`src/rtl/spio_chain_pkg.sv`:
```
// Shared types and default constants for the serial LED chain driver.
package spio_chain_pkg;

    typedef enum logic [1:0] {
        ST_IDLE,
        ST_LOAD,
        ST_SHIFT,
        ST_LATCH
    } state_t;

    localparam int          DEF_DATA_BITS = 16;
    localparam int          DEF_CLK_DIV   = 2;
    localparam int          DEF_MSB_FIRST = 0;
    localparam int          DEF_INVERT    = 1;
    localparam logic [63:0] DEF_RESET_VAL = 64'h2A;

    // Counter width that stays at least one bit for tiny ranges.
    function automatic int cnt_width(input int n);
        return (n > 1) ? $clog2(n) : 1;
    endfunction

endpackage

```
`src/rtl/spio_clkgen.sv`:
```
// Half-period tick generator: tick every CLK_DIV cycles while run is high, phase toggles on each tick.
module spio_clkgen
    import spio_chain_pkg::*;
#(
    parameter int CLK_DIV = DEF_CLK_DIV
) (
    input  logic clk,
    input  logic rst,
    input  logic run,
    output logic tick,
    output logic phase
);
    localparam int CW = cnt_width(CLK_DIV);
    localparam logic [CW-1:0] LAST_CNT = CW'(CLK_DIV - 1);

    logic [CW-1:0] cnt;

    assign tick = run && (cnt == LAST_CNT);

    // Held at zero while stopped so every run starts on a fresh low half period.
    always_ff @(posedge clk or negedge rst) begin
        if (!rst) begin
            cnt   <= '0;
            phase <= 1'b0;
        end else if (!run) begin
            cnt   <= '0;
            phase <= 1'b0;
        end else if (tick) begin
            cnt   <= '0;
            phase <= ~phase;
        end else begin
            cnt <= cnt + 1'b1;
        end
    end

endmodule

```
`src/rtl/spio_chain.sv`:
```
// Parallel LED register with serial shift-out to an external shift/latch chain.
// Optional SPIO_AUTO_REFRESH_EN macro starts a transfer whenever the register content changes.
module spio_chain
    import spio_chain_pkg::*;
#(
    parameter int          DATA_BITS = DEF_DATA_BITS,
    parameter int          CLK_DIV   = DEF_CLK_DIV,
    parameter int          MSB_FIRST = DEF_MSB_FIRST,
    parameter int          INVERT    = DEF_INVERT,
    parameter logic [63:0] RESET_VAL = DEF_RESET_VAL
) (
    input  logic                 clk,
    input  logic                 rst,
    input  logic                 en,
    input  logic                 start,
    input  logic [DATA_BITS-1:0] p_data,
    output logic [DATA_BITS-1:0] led_out,
    output logic                 led_clk,
    output logic                 led_sout,
    output logic                 led_clrn,
    output logic                 led_pen,
    output logic                 busy,
    output logic                 done
);
    localparam int BW = cnt_width(DATA_BITS);
    localparam logic [BW-1:0] LAST_BIT = BW'(DATA_BITS - 1);

    state_t                 state_q, state_d;
    logic [DATA_BITS-1:0]   reg_q, reg_now, frame_in, shreg, shifted;
    logic [BW-1:0]          bitcnt;
    logic                   sout_q, done_q, clrn_q;
    logic                   tick, phase, run, refresh;
    logic                   load_go, bit_end, last_bit;

    function automatic logic head_bit(input logic [DATA_BITS-1:0] v);
        return (MSB_FIRST != 0) ? v[DATA_BITS-1] : v[0];
    endfunction

    // A write in the launching cycle is folded into the captured frame.
    assign reg_now  = en ? p_data : reg_q;
    assign frame_in = (INVERT != 0) ? ~reg_now : reg_now;
    assign shifted  = (MSB_FIRST != 0) ? (shreg << 1) : (shreg >> 1);

    assign run      = (state_q == ST_SHIFT) || (state_q == ST_LATCH);
    assign load_go  = (state_q == ST_IDLE) && (state_d == ST_LOAD);
    assign bit_end  = (state_q == ST_SHIFT) && tick && phase;
    assign last_bit = (bitcnt == LAST_BIT);

    spio_clkgen #(.CLK_DIV(CLK_DIV)) u_clkgen (
        .clk   (clk),
        .rst   (rst),
        .run   (run),
        .tick  (tick),
        .phase (phase)
    );

`ifdef SPIO_AUTO_REFRESH_EN
    logic dirty_q;

    // A changing write wins over the LOAD clear so a write during LOAD still earns a follow-up frame.
    always_ff @(posedge clk or negedge rst) begin
        if (!rst)
            dirty_q <= 1'b0;
        else if (en && (p_data != reg_q))
            dirty_q <= 1'b1;
        else if (state_q == ST_LOAD)
            dirty_q <= 1'b0;
    end

    assign refresh = dirty_q;
`else
    assign refresh = 1'b0;
`endif

    always_ff @(posedge clk or negedge rst) begin
        if (!rst)
            state_q <= ST_IDLE;
        else
            state_q <= state_d;
    end

    always_comb begin
        state_d = state_q;
        busy    = (state_q != ST_IDLE);
        led_pen = (state_q == ST_LATCH);
        led_clk = (state_q == ST_SHIFT) && phase;
        case (state_q)
            ST_IDLE:  if (start || refresh) state_d = ST_LOAD;
            ST_LOAD:  state_d = ST_SHIFT;
            ST_SHIFT: if (bit_end && last_bit) state_d = ST_LATCH;
            ST_LATCH: if (tick) state_d = ST_IDLE;
            default:  state_d = ST_IDLE;
        endcase
    end

    always_ff @(posedge clk or negedge rst) begin
        if (!rst) begin
            reg_q  <= RESET_VAL[DATA_BITS-1:0];
            sout_q <= 1'b0;
            bitcnt <= '0;
            done_q <= 1'b0;
            clrn_q <= 1'b0;
        end else begin
            clrn_q <= 1'b1;
            done_q <= (state_q == ST_LATCH) && tick;
            if (en)
                reg_q <= p_data;
            // Serial data only moves on the high-to-low transition of led_clk.
            if (load_go) begin
                sout_q <= head_bit(frame_in);
                bitcnt <= '0;
            end else if (bit_end && !last_bit) begin
                sout_q <= head_bit(shifted);
                bitcnt <= bitcnt + 1'b1;
            end
        end
    end

    always_ff @(posedge clk) begin
        if (load_go)
            shreg <= frame_in;
        else if (bit_end)
            shreg <= shifted;
    end

    assign led_out  = reg_q;
    assign led_sout = sout_q;
    assign led_clrn = clrn_q;
    assign done     = done_q;

endmodule

```
`config.mk`:
```
export PLATFORM = asap7
export DESIGN_NAME = spio_chain
export DESIGN_NICKNAME = d
export VERILOG_FILES = /design/src/rtl/spio_chain_pkg.sv /design/src/rtl/spio_clkgen.sv /design/src/rtl/spio_chain.sv
export SDC_FILE = /design/constraint.sdc
export NUM_CORES = 1
export LEC_CHECK = 0
export BUFFER_PORTS_ARGS = -buffer_cell BUFx2_ASAP7_75t_R
export CORE_ASPECT_RATIO = 1.4
export CORE_MARGIN = 1
export CORE_UTILIZATION = 56
export CORNER = BC
export DETAILED_ROUTE_END_ITERATION = 7
export HOLD_SLACK_MARGIN = 12.0
export PLACE_DENSITY = 0.81
export SETUP_SLACK_MARGIN = 30.0
export SYNTH_ARGS = -nofsm -noshare
export SYNTH_HDL_FRONTEND = slang
export SYNTH_SLANG_ARGS = --single-unit
export TNS_END_PERCENT = 10
```
`constraint.sdc`:
```
# times in ps, capacitances in fF
create_clock -name clk -period 180 [get_ports clk]
set_clock_uncertainty 5 [all_clocks]
set_input_delay 18 -clock clk [delete_from_list [all_inputs] [get_ports clk]]
set_output_delay 18 -clock clk [all_outputs]
set_load 0.5 [all_outputs]
```
==> flow_summary.yaml, run 1 <==
status:
  status: "complete, no violations"
detailed_routing:
  vias_per_cell: 5.56
  routedWlPerCell_um: 1.36
  drt_wl_total_um: 537
  drtIter0Drc: 27
  dr.pass1.iters: 3
  vias: 2203
  drtAntennaViolNets: 0
  post-route-drc-count: 0
finish:
  area_growth_pct: 33.8
  layout_common_cells: "BUFx2 (87), AND2x2 (39), TIEHIx1 (28)"
  n_antenna_cell: 0
  multi_input_area_um2: 14.2
  final_area_um2: 41.6
  drive_above_1_share: 0.554
  ff_latch_area_um2: 14.6
  num-fill-cells: 286
  fin_nets: 351
  layout_commonest_cell: "BUFx2"
global_routing:
  grt-ovfl-total: 0
  grt_pass1_wl_um: 912
  grt_max_degree: 30
  grt_pass1_vias: 2123
  grt_usage: 0.0800
synthesis:
  postSynthCellCount: 210
  syn_area_per_cell_um2: 0.148
  synth_xor_area_frac: 0.00516
  async_flop_share: 0.643
  synth_comb_area_leader: "simple AND/OR/NAND/NOR gates"
  synth_compound_area_frac: 0.201
  synthAdderAreaFrac: 0
  synthDistinctLibCells: 28
  yosys_warnings: 1
  syn_area_um2: 31.1
  ys_seq_area_frac: 0.470
  ys_seq_elements: 42
  synth-main-ff-cell: "DFFASRHQNx1"
  synthSimpleGateAreaFrac: 0.249
die:
  boundaryPins: 42
  start_util: 0.574
  die_area_um2: 89.7
  fp-row-count: 32
  core_area_um2: 54.1
  dieHeight_um: 10.8
  die_x_um: 8.30
timing:
  setup_violations: 0
  slew_viol_final: 0
  rsz0062_at_grt: "true"
  hold_violations: 0
  setup_tns_ps: 0
  max_slew_margin: 0.714
  period_needed_ps: 173
  fmax_ghz: 5.78
  worstMarginPinSlew_ps: 91.4
  period_share: 0.961
clock_network:
  tritoncts: "built"
  numCtsBuffers: 5
  clockBufferDepth: 2
  clock_latency_ps: 41
  cts-root-buf: "BUFx2"
  clk_pin_slew_ps: 26
  htreeDepth: 2
  clock-sinks: 42
critical_path:
  startpoint_type: "register"
  crit_type: "register to register"
  cp-end-kind: "register"
  cp_data_required_time_ps: 204
  arrival_ps: 197
  path_max_fanout: 6
place:
  globalplace.congestion: 0.509
  dpl.hpwl_um: 380
  port_buffers: 41
  dpl-instance-area_um2: 37.0
pwr:
  powerDensity_nw_per_um2: 36600
  power.leakage_nw: 22.9
  vdd_drop_max_uv: 9130
run:
  cap_viol_max_count: 0
min_path:
  hp-class: "input port to register"
[kinds of logic (layout without fill, tap and decap cells)]
| kind of cell | Yosys count | in the layout |
|---|---|---|
| AND/OR/NAND/NOR | 85 | 85 |
| AO/OA/AOI/OAI | 44 | 44 |
| other | 1 | 28 |
| flip-flops | 42 | 42 |
| XOR/XNOR | 1 | 1 |
| buffers and inverters | 37 | 132 |
[power breakdown]
group	switching (W)	internal (W)	leakage, nW
logic	0.000321	0.000400	16.9
registers	0.0000785	0.000489	5.30
clock network	0.000113	0.000120	0.718
[state kept, by name, indices dropped and copies added (netlist names)]
name and cells:
led_clrn 1, state_q 2, u_clkgen.phase 1, shreg 15
u_clkgen.cnt 1, bitcnt 4, done 1, led_sout 1
led_out 16
[area by class of cell]
cell class,count,area share
sequential,42,0.351
timing repair buffer,98,0.182
multi-input combinational,130,0.342
tap,64,0.0449
clock buffer,8,0.0217
tie,28,0.0295
inverter,26,0.0288
[stage by stage]
step	setup slack [ps]	power, W	std cells	util	hold slack (ps)
final	7.04	0.00152	396	0.768	16.0
after global routing	4.48	0.00157	396	0.768	13.5
after CTS	5.73	0.00150	390	0.758	12.1
after detailed placement	7.64	0.00124	341	0.683	30.2
after global placement	9.43	0.00123	341	0.683	29.5
after floorplan	17.2	0.00114	237	-	-12.8
[cells in the mapped netlist (3+ instances only)]
cell | count | area, µm²
AND2x2 | 39 | 3.41
DFFASRHQNx1 | 27 | 10.2
INVx1 | 25 | 1.09
AOI21x1 | 17 | 1.98
NAND2x1 | 16 | 1.40
DFFHQNx1 | 15 | 4.37
OR2x2 | 15 | 1.31
AO31x2 | 10 | 2.33
BUFx3 | 6 | 0.525
OA211x2 | 5 | 0.583
AND3x1 | 4 | 0.350
AO21x1 | 4 | 0.350
BUFx6f | 3 | 0.437
OAI21x1 | 3 | 0.350
OR3x1 | 3 | 0.262
[worst paths after layout]
kind	to	startpoint	cells past startpoint	slack, ps
max in group asynchronous	led_out[3]	rst	4	109
min reg2reg	shreg[2]	shreg[2]	1	31
max reg2reg	state_q[0]	state_q[0]	5	7
min	led_out[12]	en	4	16
max	state_q[0]	state_q[0]	5	7
min in group asynchronous	led_out[2]	rst	4	17
[what timing repair did]
item                                    in CTS  in global routing
setup buffers                                2                  3
pin swaps                                    0                  2
resized for setup                            4                  1
hold endpoints to repair                    57                  3
hold buffers                                39                  3
gates cloned                                 0                  0
endpoints found under the setup margin      24                 24
[layer usage]
metal	wire length, µm	GRT usage	share of wire	vias up
M1	-	-	-	884
M3	290	0.179	0.54	92
M5	30	0.0324	0.056	0
M2	180	0.152	0.34	1195
M7	0	0	0	-
M4	35	0.0253	0.065	32
M6	0	0	0	0
[worst max-delay path, cell delays in order, from the launching register on]
cell and delay (ps):
DFFASRHQNx1 54, BUFx3 19, INVx3 5, OR4x2 39, OR3x1 29, OAI21x1 10
Power figures use the tool's default switching activity.
==> run 2, diff against run 1 <==
--- a/config.mk
+++ b/config.mk
@@ -12,7 +12,8 @@
 export CORNER = BC
 export DETAILED_ROUTE_END_ITERATION = 7
 export HOLD_SLACK_MARGIN = 12.0
-export PLACE_DENSITY = 0.81
+export PLACE_DENSITY = 0.89
+export REMOVE_ABC_BUFFERS = 1
 export SETUP_SLACK_MARGIN = 30.0
 export SYNTH_ARGS = -nofsm -noshare
 export SYNTH_HDL_FRONTEND = slang
==> run 2 against run 1 <==
  * Critical endpoint is now bitcnt[3]
  * Highest routed layer unchanged
  * Utilization rose by 1.9 points
  * Register-to-register slack improved by 5 ps
  * Critical path type unchanged
  * Wire length rose by 11%
==> flow_summary.yaml, run 2 (synthesis results as in run 1) <==
run:
  cap_viol_max_count: 0
place:
  dpl-instance-area_um2: 37.1
  globalplace.congestion: 0.509
  dpl.hpwl_um: 387
  port_buffers: 41
die:
  dieHeight_um: 10.8
  die_area_um2: 89.7
  start_util: 0.574
  die_x_um: 8.30
  boundaryPins: 42
  fp-row-count: 32
  core_area_um2: 54.1
critical_path:
  cp-end-kind: "register"
  critical_path.startpoint: "state_q[0]"
  cp_data_required_time_ps: 202
  r2r_start: "state_q[0]"
  arrival_ps: 191
  path_max_fanout: 6
  startpoint_type: "register"
  crit_type: "register to register"
timing:
  setup_violations: 0
  rsz0062_at_grt: "true"
  fmax_ghz: 5.94
  hold_violations: 0
  worstMarginPinSlew_ps: 88.8
  slew_viol_final: 0
  period_needed_ps: 168
  max_slew_margin: 0.722
  period_share: 0.936
finish:
  layout_commonest_cell: "BUFx2"
  drive_above_1_share: 0.566
  final_util: 0.787
  n_antenna_cell: 0
  fin_nets: 365
  final_area_um2: 42.6
  largest_reg_flops: 16
  layout_common_cells: "BUFx2 (89), AND2x2 (38), TIEHIx1 (28)"
  num-fill-cells: 239
  area_growth_pct: 37.1
pwr:
  power.internal_w: 0.00101
  power.leakage_nw: 23.9
  pwr-share-comb: 0.517
  power_frac_seq: 0.361
  powerDensity_nw_per_um2: 36500
  p_switching_w: 0.000549
  clockPowerShare: 0.121
  p_sw_frac: 0.353
  vdd_drop_max_uv: 8530
detailed_routing:
  drtIter0Drc: 38
  drt_wl_total_um: 595
  vias: 2277
  vias_per_cell: 5.55
  wl_m4_um: 56
  wl_m2_um: 189
  routedWlPerCell_um: 1.45
  dr.pass1.iters: 3
  drtAntennaViolNets: 0
  wl_m3_um: 325
  post-route-drc-count: 0
  maxUsedRoutingLayer: "M5"
clock_network:
  cts-root-buf: "BUFx2"
  numCtsBuffers: 5
  tritoncts: "built"
  clk_pin_slew_ps: 29
  clock_latency_ps: 40
  clock-sinks: 42
  htreeDepth: 2
  clockBufferDepth: 2
global_routing:
  grt_pass1_wl_um: 954
  grt_usage: 0.0838
  grt_pass1_vias: 2251
  grt-ovfl-total: 0
  grt_max_degree: 30
status:
  status: "complete, no violations"
min_path:
  hp-class: "input port to asynchronous set/reset pin"
==> run 2: cell types whose count changed in the layout (fill, tap and decap cells not counted), sizes merged <==
cell	change
INV	+2
NAND3	+1
BUF	+10
AO21	+1
==> run 2: area by class of cell <==
type | instances | area (µm²) | share of cell area
repair buffers | 110 | 8.51 | 0.200
inverters | 26 | 1.20 | 0.0281
well taps | 64 | 1.87 | 0.0438
flip-flops and latches | 42 | 14.6 | 0.343
clock buffers | 6 | 0.539 | 0.0127
clock inverters | 2 | 0.146 | 0.00342
multi-input cells | 132 | 14.5 | 0.341
tie cells | 28 | 1.22 | 0.0287
==> run 2: what timing repair did <==
action,in CTS,in global routing
hold buffers,43,1
pin swaps,4,5
resized for setup,2,5
gates cloned,0,2
endpoints found under the hold margin,57,1
setup buffers,9,4
setup endpoints to repair,23,24
==> run 2: path summary, 6_finish.rpt <==
| path | endpoint | slack, ps | cells after the start |
|---|---|---|---|
| setup / recovery | bitcnt[3] | 12 | 5 |
| hold reg to reg | shreg[10] | 33 | 1 |
| max in group asynchronous | led_out[1] | 110 | 4 |
| setup reg to reg | bitcnt[3] | 12 | 5 |
| hold / removal | led_clrn | 15 | 4 |
| min in group clk | led_sout | 18 | 5 |
==> run 2: metal layers <==
layer / GRT usage / vias up
M1: - / 916
M2: 0.164 / 1225
M3: 0.185 / 113
M4: 0.0291 / 23
M5: 0.0295 / 0
M6: 0 / 0
M7: 0 / -
==> run 2: power by group through the flow <==
stage	combinational [W]	sequential [W]	clock, W
2_1_floorplan	0.000494	0.000596	0
3_3_place_gp	0.000655	0.000579	0
3_5_place_dp	0.000663	0.000581	0
4_1_cts	0.000752	0.000561	0.000190
5_1_grt	0.000839	0.000569	0.000199
6_report	0.000806	0.000563	0.000189
==> run 2: worst max-delay path, stage by stage, from the launching register on <==
cell         delay (ps)
DFFASRHQNx1          50
BUFx3                17
INVx3                 5
OR4x2                39
OR3x1                29
AOI21x1              10
==> run 2: stage by stage <==
step | setup slack (ps) | cells | TNS [ps] | power [W] | hold WS (ps)
after detailed placement | 12.5 | 343 | 0 | 0.00124 | 29.9
after floorplan | -33.9 | 226 | -166 | 0.00109 | -12.8
after global routing | 7.10 | 410 | 0 | 0.00161 | 16.7
after CTS | 12.3 | 403 | 0 | 0.00150 | 12.9
after global placement | 15.0 | 343 | 0 | 0.00123 | 29.9
final | 11.6 | 410 | 0 | 0.00156 | 15.5
==> run 3, diff against run 2 <==
--- a/config.mk
+++ b/config.mk
@@ -8,11 +8,11 @@
 export BUFFER_PORTS_ARGS = -buffer_cell BUFx2_ASAP7_75t_R
 export CORE_ASPECT_RATIO = 1.4
 export CORE_MARGIN = 1
-export CORE_UTILIZATION = 56
+export CORE_UTILIZATION = 55
 export CORNER = BC
 export DETAILED_ROUTE_END_ITERATION = 7
 export HOLD_SLACK_MARGIN = 12.0
-export PLACE_DENSITY = 0.89
+export PLACE_DENSITY = 0.88
 export REMOVE_ABC_BUFFERS = 1
 export SETUP_SLACK_MARGIN = 30.0
 export SYNTH_ARGS = -nofsm -noshare
==> constraint.sdc (replaced) <==
# times in ps, capacitances in fF
create_clock -name clk -period 180 [get_ports clk]
set_clock_uncertainty 5 [all_clocks]
set_input_delay 36 -clock clk [delete_from_list [all_inputs] [get_ports clk]]
set_output_delay 36 -clock clk [all_outputs]
set_load 0.5 [all_outputs]
==> run 3 against run 2 <==
  * The flow now finishes with violations (negative setup slack)
  * Register-to-register slack lost 9 ps
  * Count of clock-buffer cells in the layout increased by 1
  * Largest power group unchanged
  * Critical path type is now register to output port
  * Worst setup slack worse by 13 ps
  * Non-clock buffer count shrank 35
  * Largest cell class is now multi-input gates
==> flow_summary.yaml, run 3 (synthesis results as in run 1) <==
pwr:
  power.internal_w: 0.00105
  powerDensity_nw_per_um2: 39500
  power_frac_seq: 0.350
  p_switching_w: 0.000578
  power.leakage_nw: 24.4
  pwr-share-comb: 0.539
  clockPowerShare: 0.111
  p_sw_frac: 0.355
  vdd_drop_max_uv: 8070
finish:
  layout_common_cells: "BUFx3 (44), BUFx2 (31), AND2x2 (29)"
  num-fill-cells: 239
  area_growth_pct: 32.9
  layout_commonest_cell: "BUFx3"
  largest_reg_flops: 16
  ff_latch_area_um2: 14.6
  n_antenna_cell: 0
  drive_above_1_share: 0.527
  fin_nets: 330
  final_area_um2: 41.3
  multi_input_area_um2: 15.2
  final_util: 0.756
critical_path:
  path_max_fanout: 2
  r2r_start: "state_q[0]"
  critPathTopFamily: "flip-flops"
  crit_type: "register to output port"
  cp.buffers_inverters: 3
  worst_path_most_repeated_cell: "BUFx3"
  arrival_ps: 141
  cp_slowest_cell: "DFFASRHQNx1"
  cp_data_required_time_ps: 139
  startpoint_type: "register"
  slowest_delay_ps: 47
  critical_path.startpoint: "state_q[1]"
  cp-end-kind: "output port"
  path_cells: "BUFx3 -> INVx3 -> AND3x1 -> BUFx3"
die:
  die_x_um: 8.35
  boundaryPins: 42
  core_area_um2: 54.6
  fp-row-count: 32
  dieHeight_um: 10.9
  start_util: 0.569
  die_area_um2: 91.0
status:
  violations: "negative setup slack"
  status: "complete, but fails checks"
detailed_routing:
  routedWlPerCell_um: 1.60
  vias: 2144
  drtAntennaViolNets: 0
  drt_wl_total_um: 599
  vias_per_cell: 5.72
  drtIter0Drc: 45
  post-route-drc-count: 0
  dr.pass1.iters: 3
clock_network:
  cts-root-buf: "BUFx2"
  clk_pin_slew_ps: 31
  htreeDepth: 2
  clock-sinks: 42
  tritoncts: "built"
  numCtsBuffers: 5
  clockBufferDepth: 2
  clock_latency_ps: 41
min_path:
  worstHoldStart: "p_data[10]"
  hp-class: "input port to register"
global_routing:
  busiest_layer: "M3"
  grt-ovfl-total: 0
  m2_usage: 0.162
  m4_usage: 0.0294
  grt_usage: 0.0786
  grt_max_degree: 28
  grt_pass1_vias: 2091
  m3_usage: 0.167
  grt_pass1_wl_um: 921
timing:
  setup_violations: 3
  worstMarginPinSlew_ps: 93.8
  rsz0062_at_grt: "true"
  fmax_ghz: 5.50
  setup_tns_ps: -4.86
  period_needed_ps: 182
  holdWs_ps: 11.6
  max_slew_margin: 0.707
  setup_ws_ps: -1.69
  period_share: 1.01
  hold_violations: 0
  slew_viol_final: 0
place:
  dpl-instance-area_um2: 37.1
  port_buffers: 41
  place_ws_ps: 13.0
  dpl.hpwl_um: 402
  globalplace.congestion: 0.526
run:
  cap_viol_max_count: 0
==> run 3: layer usage <==
metal | up-vias | wire length (µm) | part of all wire
M1 | 846 | - | -
M6 | 0 | 0 | 0
M2 | 1170 | 198 | 0.33
M7 | - | 0 | 0
M3 | 106 | 321 | 0.54
M4 | 22 | 59 | 0.098
M5 | 0 | 19 | 0.032
==> run 3: worst paths after layout <==
| path | to | slack, ps | depth (start not counted) |
|---|---|---|---|
| min in group asynchronous | led_out[4] | 20 | 3 |
| worst max register to register | bitcnt[3] | 3 | 5 |
| max in group asynchronous | led_out[1] | 107 | 3 |
| worst max-delay path | led_clk | -2 | 4 |
| worst min register to register | shreg[12] | 32 | 1 |
| worst min-delay path | led_out[10] | 12 | 3 |
==> run 3: area by class of cell <==
cell class	instances	area share
multi-input cells	132	0.368
flip-flops and latches	42	0.354
repair buffers	75	0.159
well taps	64	0.0452
tie cells	28	0.0297
inverters	26	0.0293
clock buffers	7	0.0134
clock inverters	1	0.00177
==> run 3: through the flow <==
stage	std cells	power, W
5_1_grt	375	0.00168
2_1_floorplan	226	0.00109
4_1_cts	362	0.00152
6_report	375	0.00163
3_3_place_gp	344	0.00123
3_5_place_dp	344	0.00124
==> run 3: power groups by stage <==
stage / clock network (W) / registers [W] / logic [W]
finish: 0.000180 / 0.000571 / 0.000878
global route: 0.000187 / 0.000577 / 0.000911
CTS: 0.000178 / 0.000565 / 0.000780
detailed placement: 0 / 0.000582 / 0.000663
global placement: 0 / 0.000579 / 0.000654
floorplan: 0 / 0.000596 / 0.000494
==> run 3: worst reg2reg max path: cells and delay by family, from the launching register on <==
family	cells	stage delay, ps
buffers and inverters	2	29
and+or+nand+nor	2	70
DFF	1	50
AOI/OAI and AO/OA	1	11
==> run 3: what timing repair did <==
action | CTS | global route
pin swaps | 32 | 20
endpoints found under the hold margin | 27 | 4
gates resized for setup | 33 | 13
hold buffers | 3 | 2
setup endpoints to repair | 36 | 42
setup buffers | 7 | 9
cloned | 0 | 2
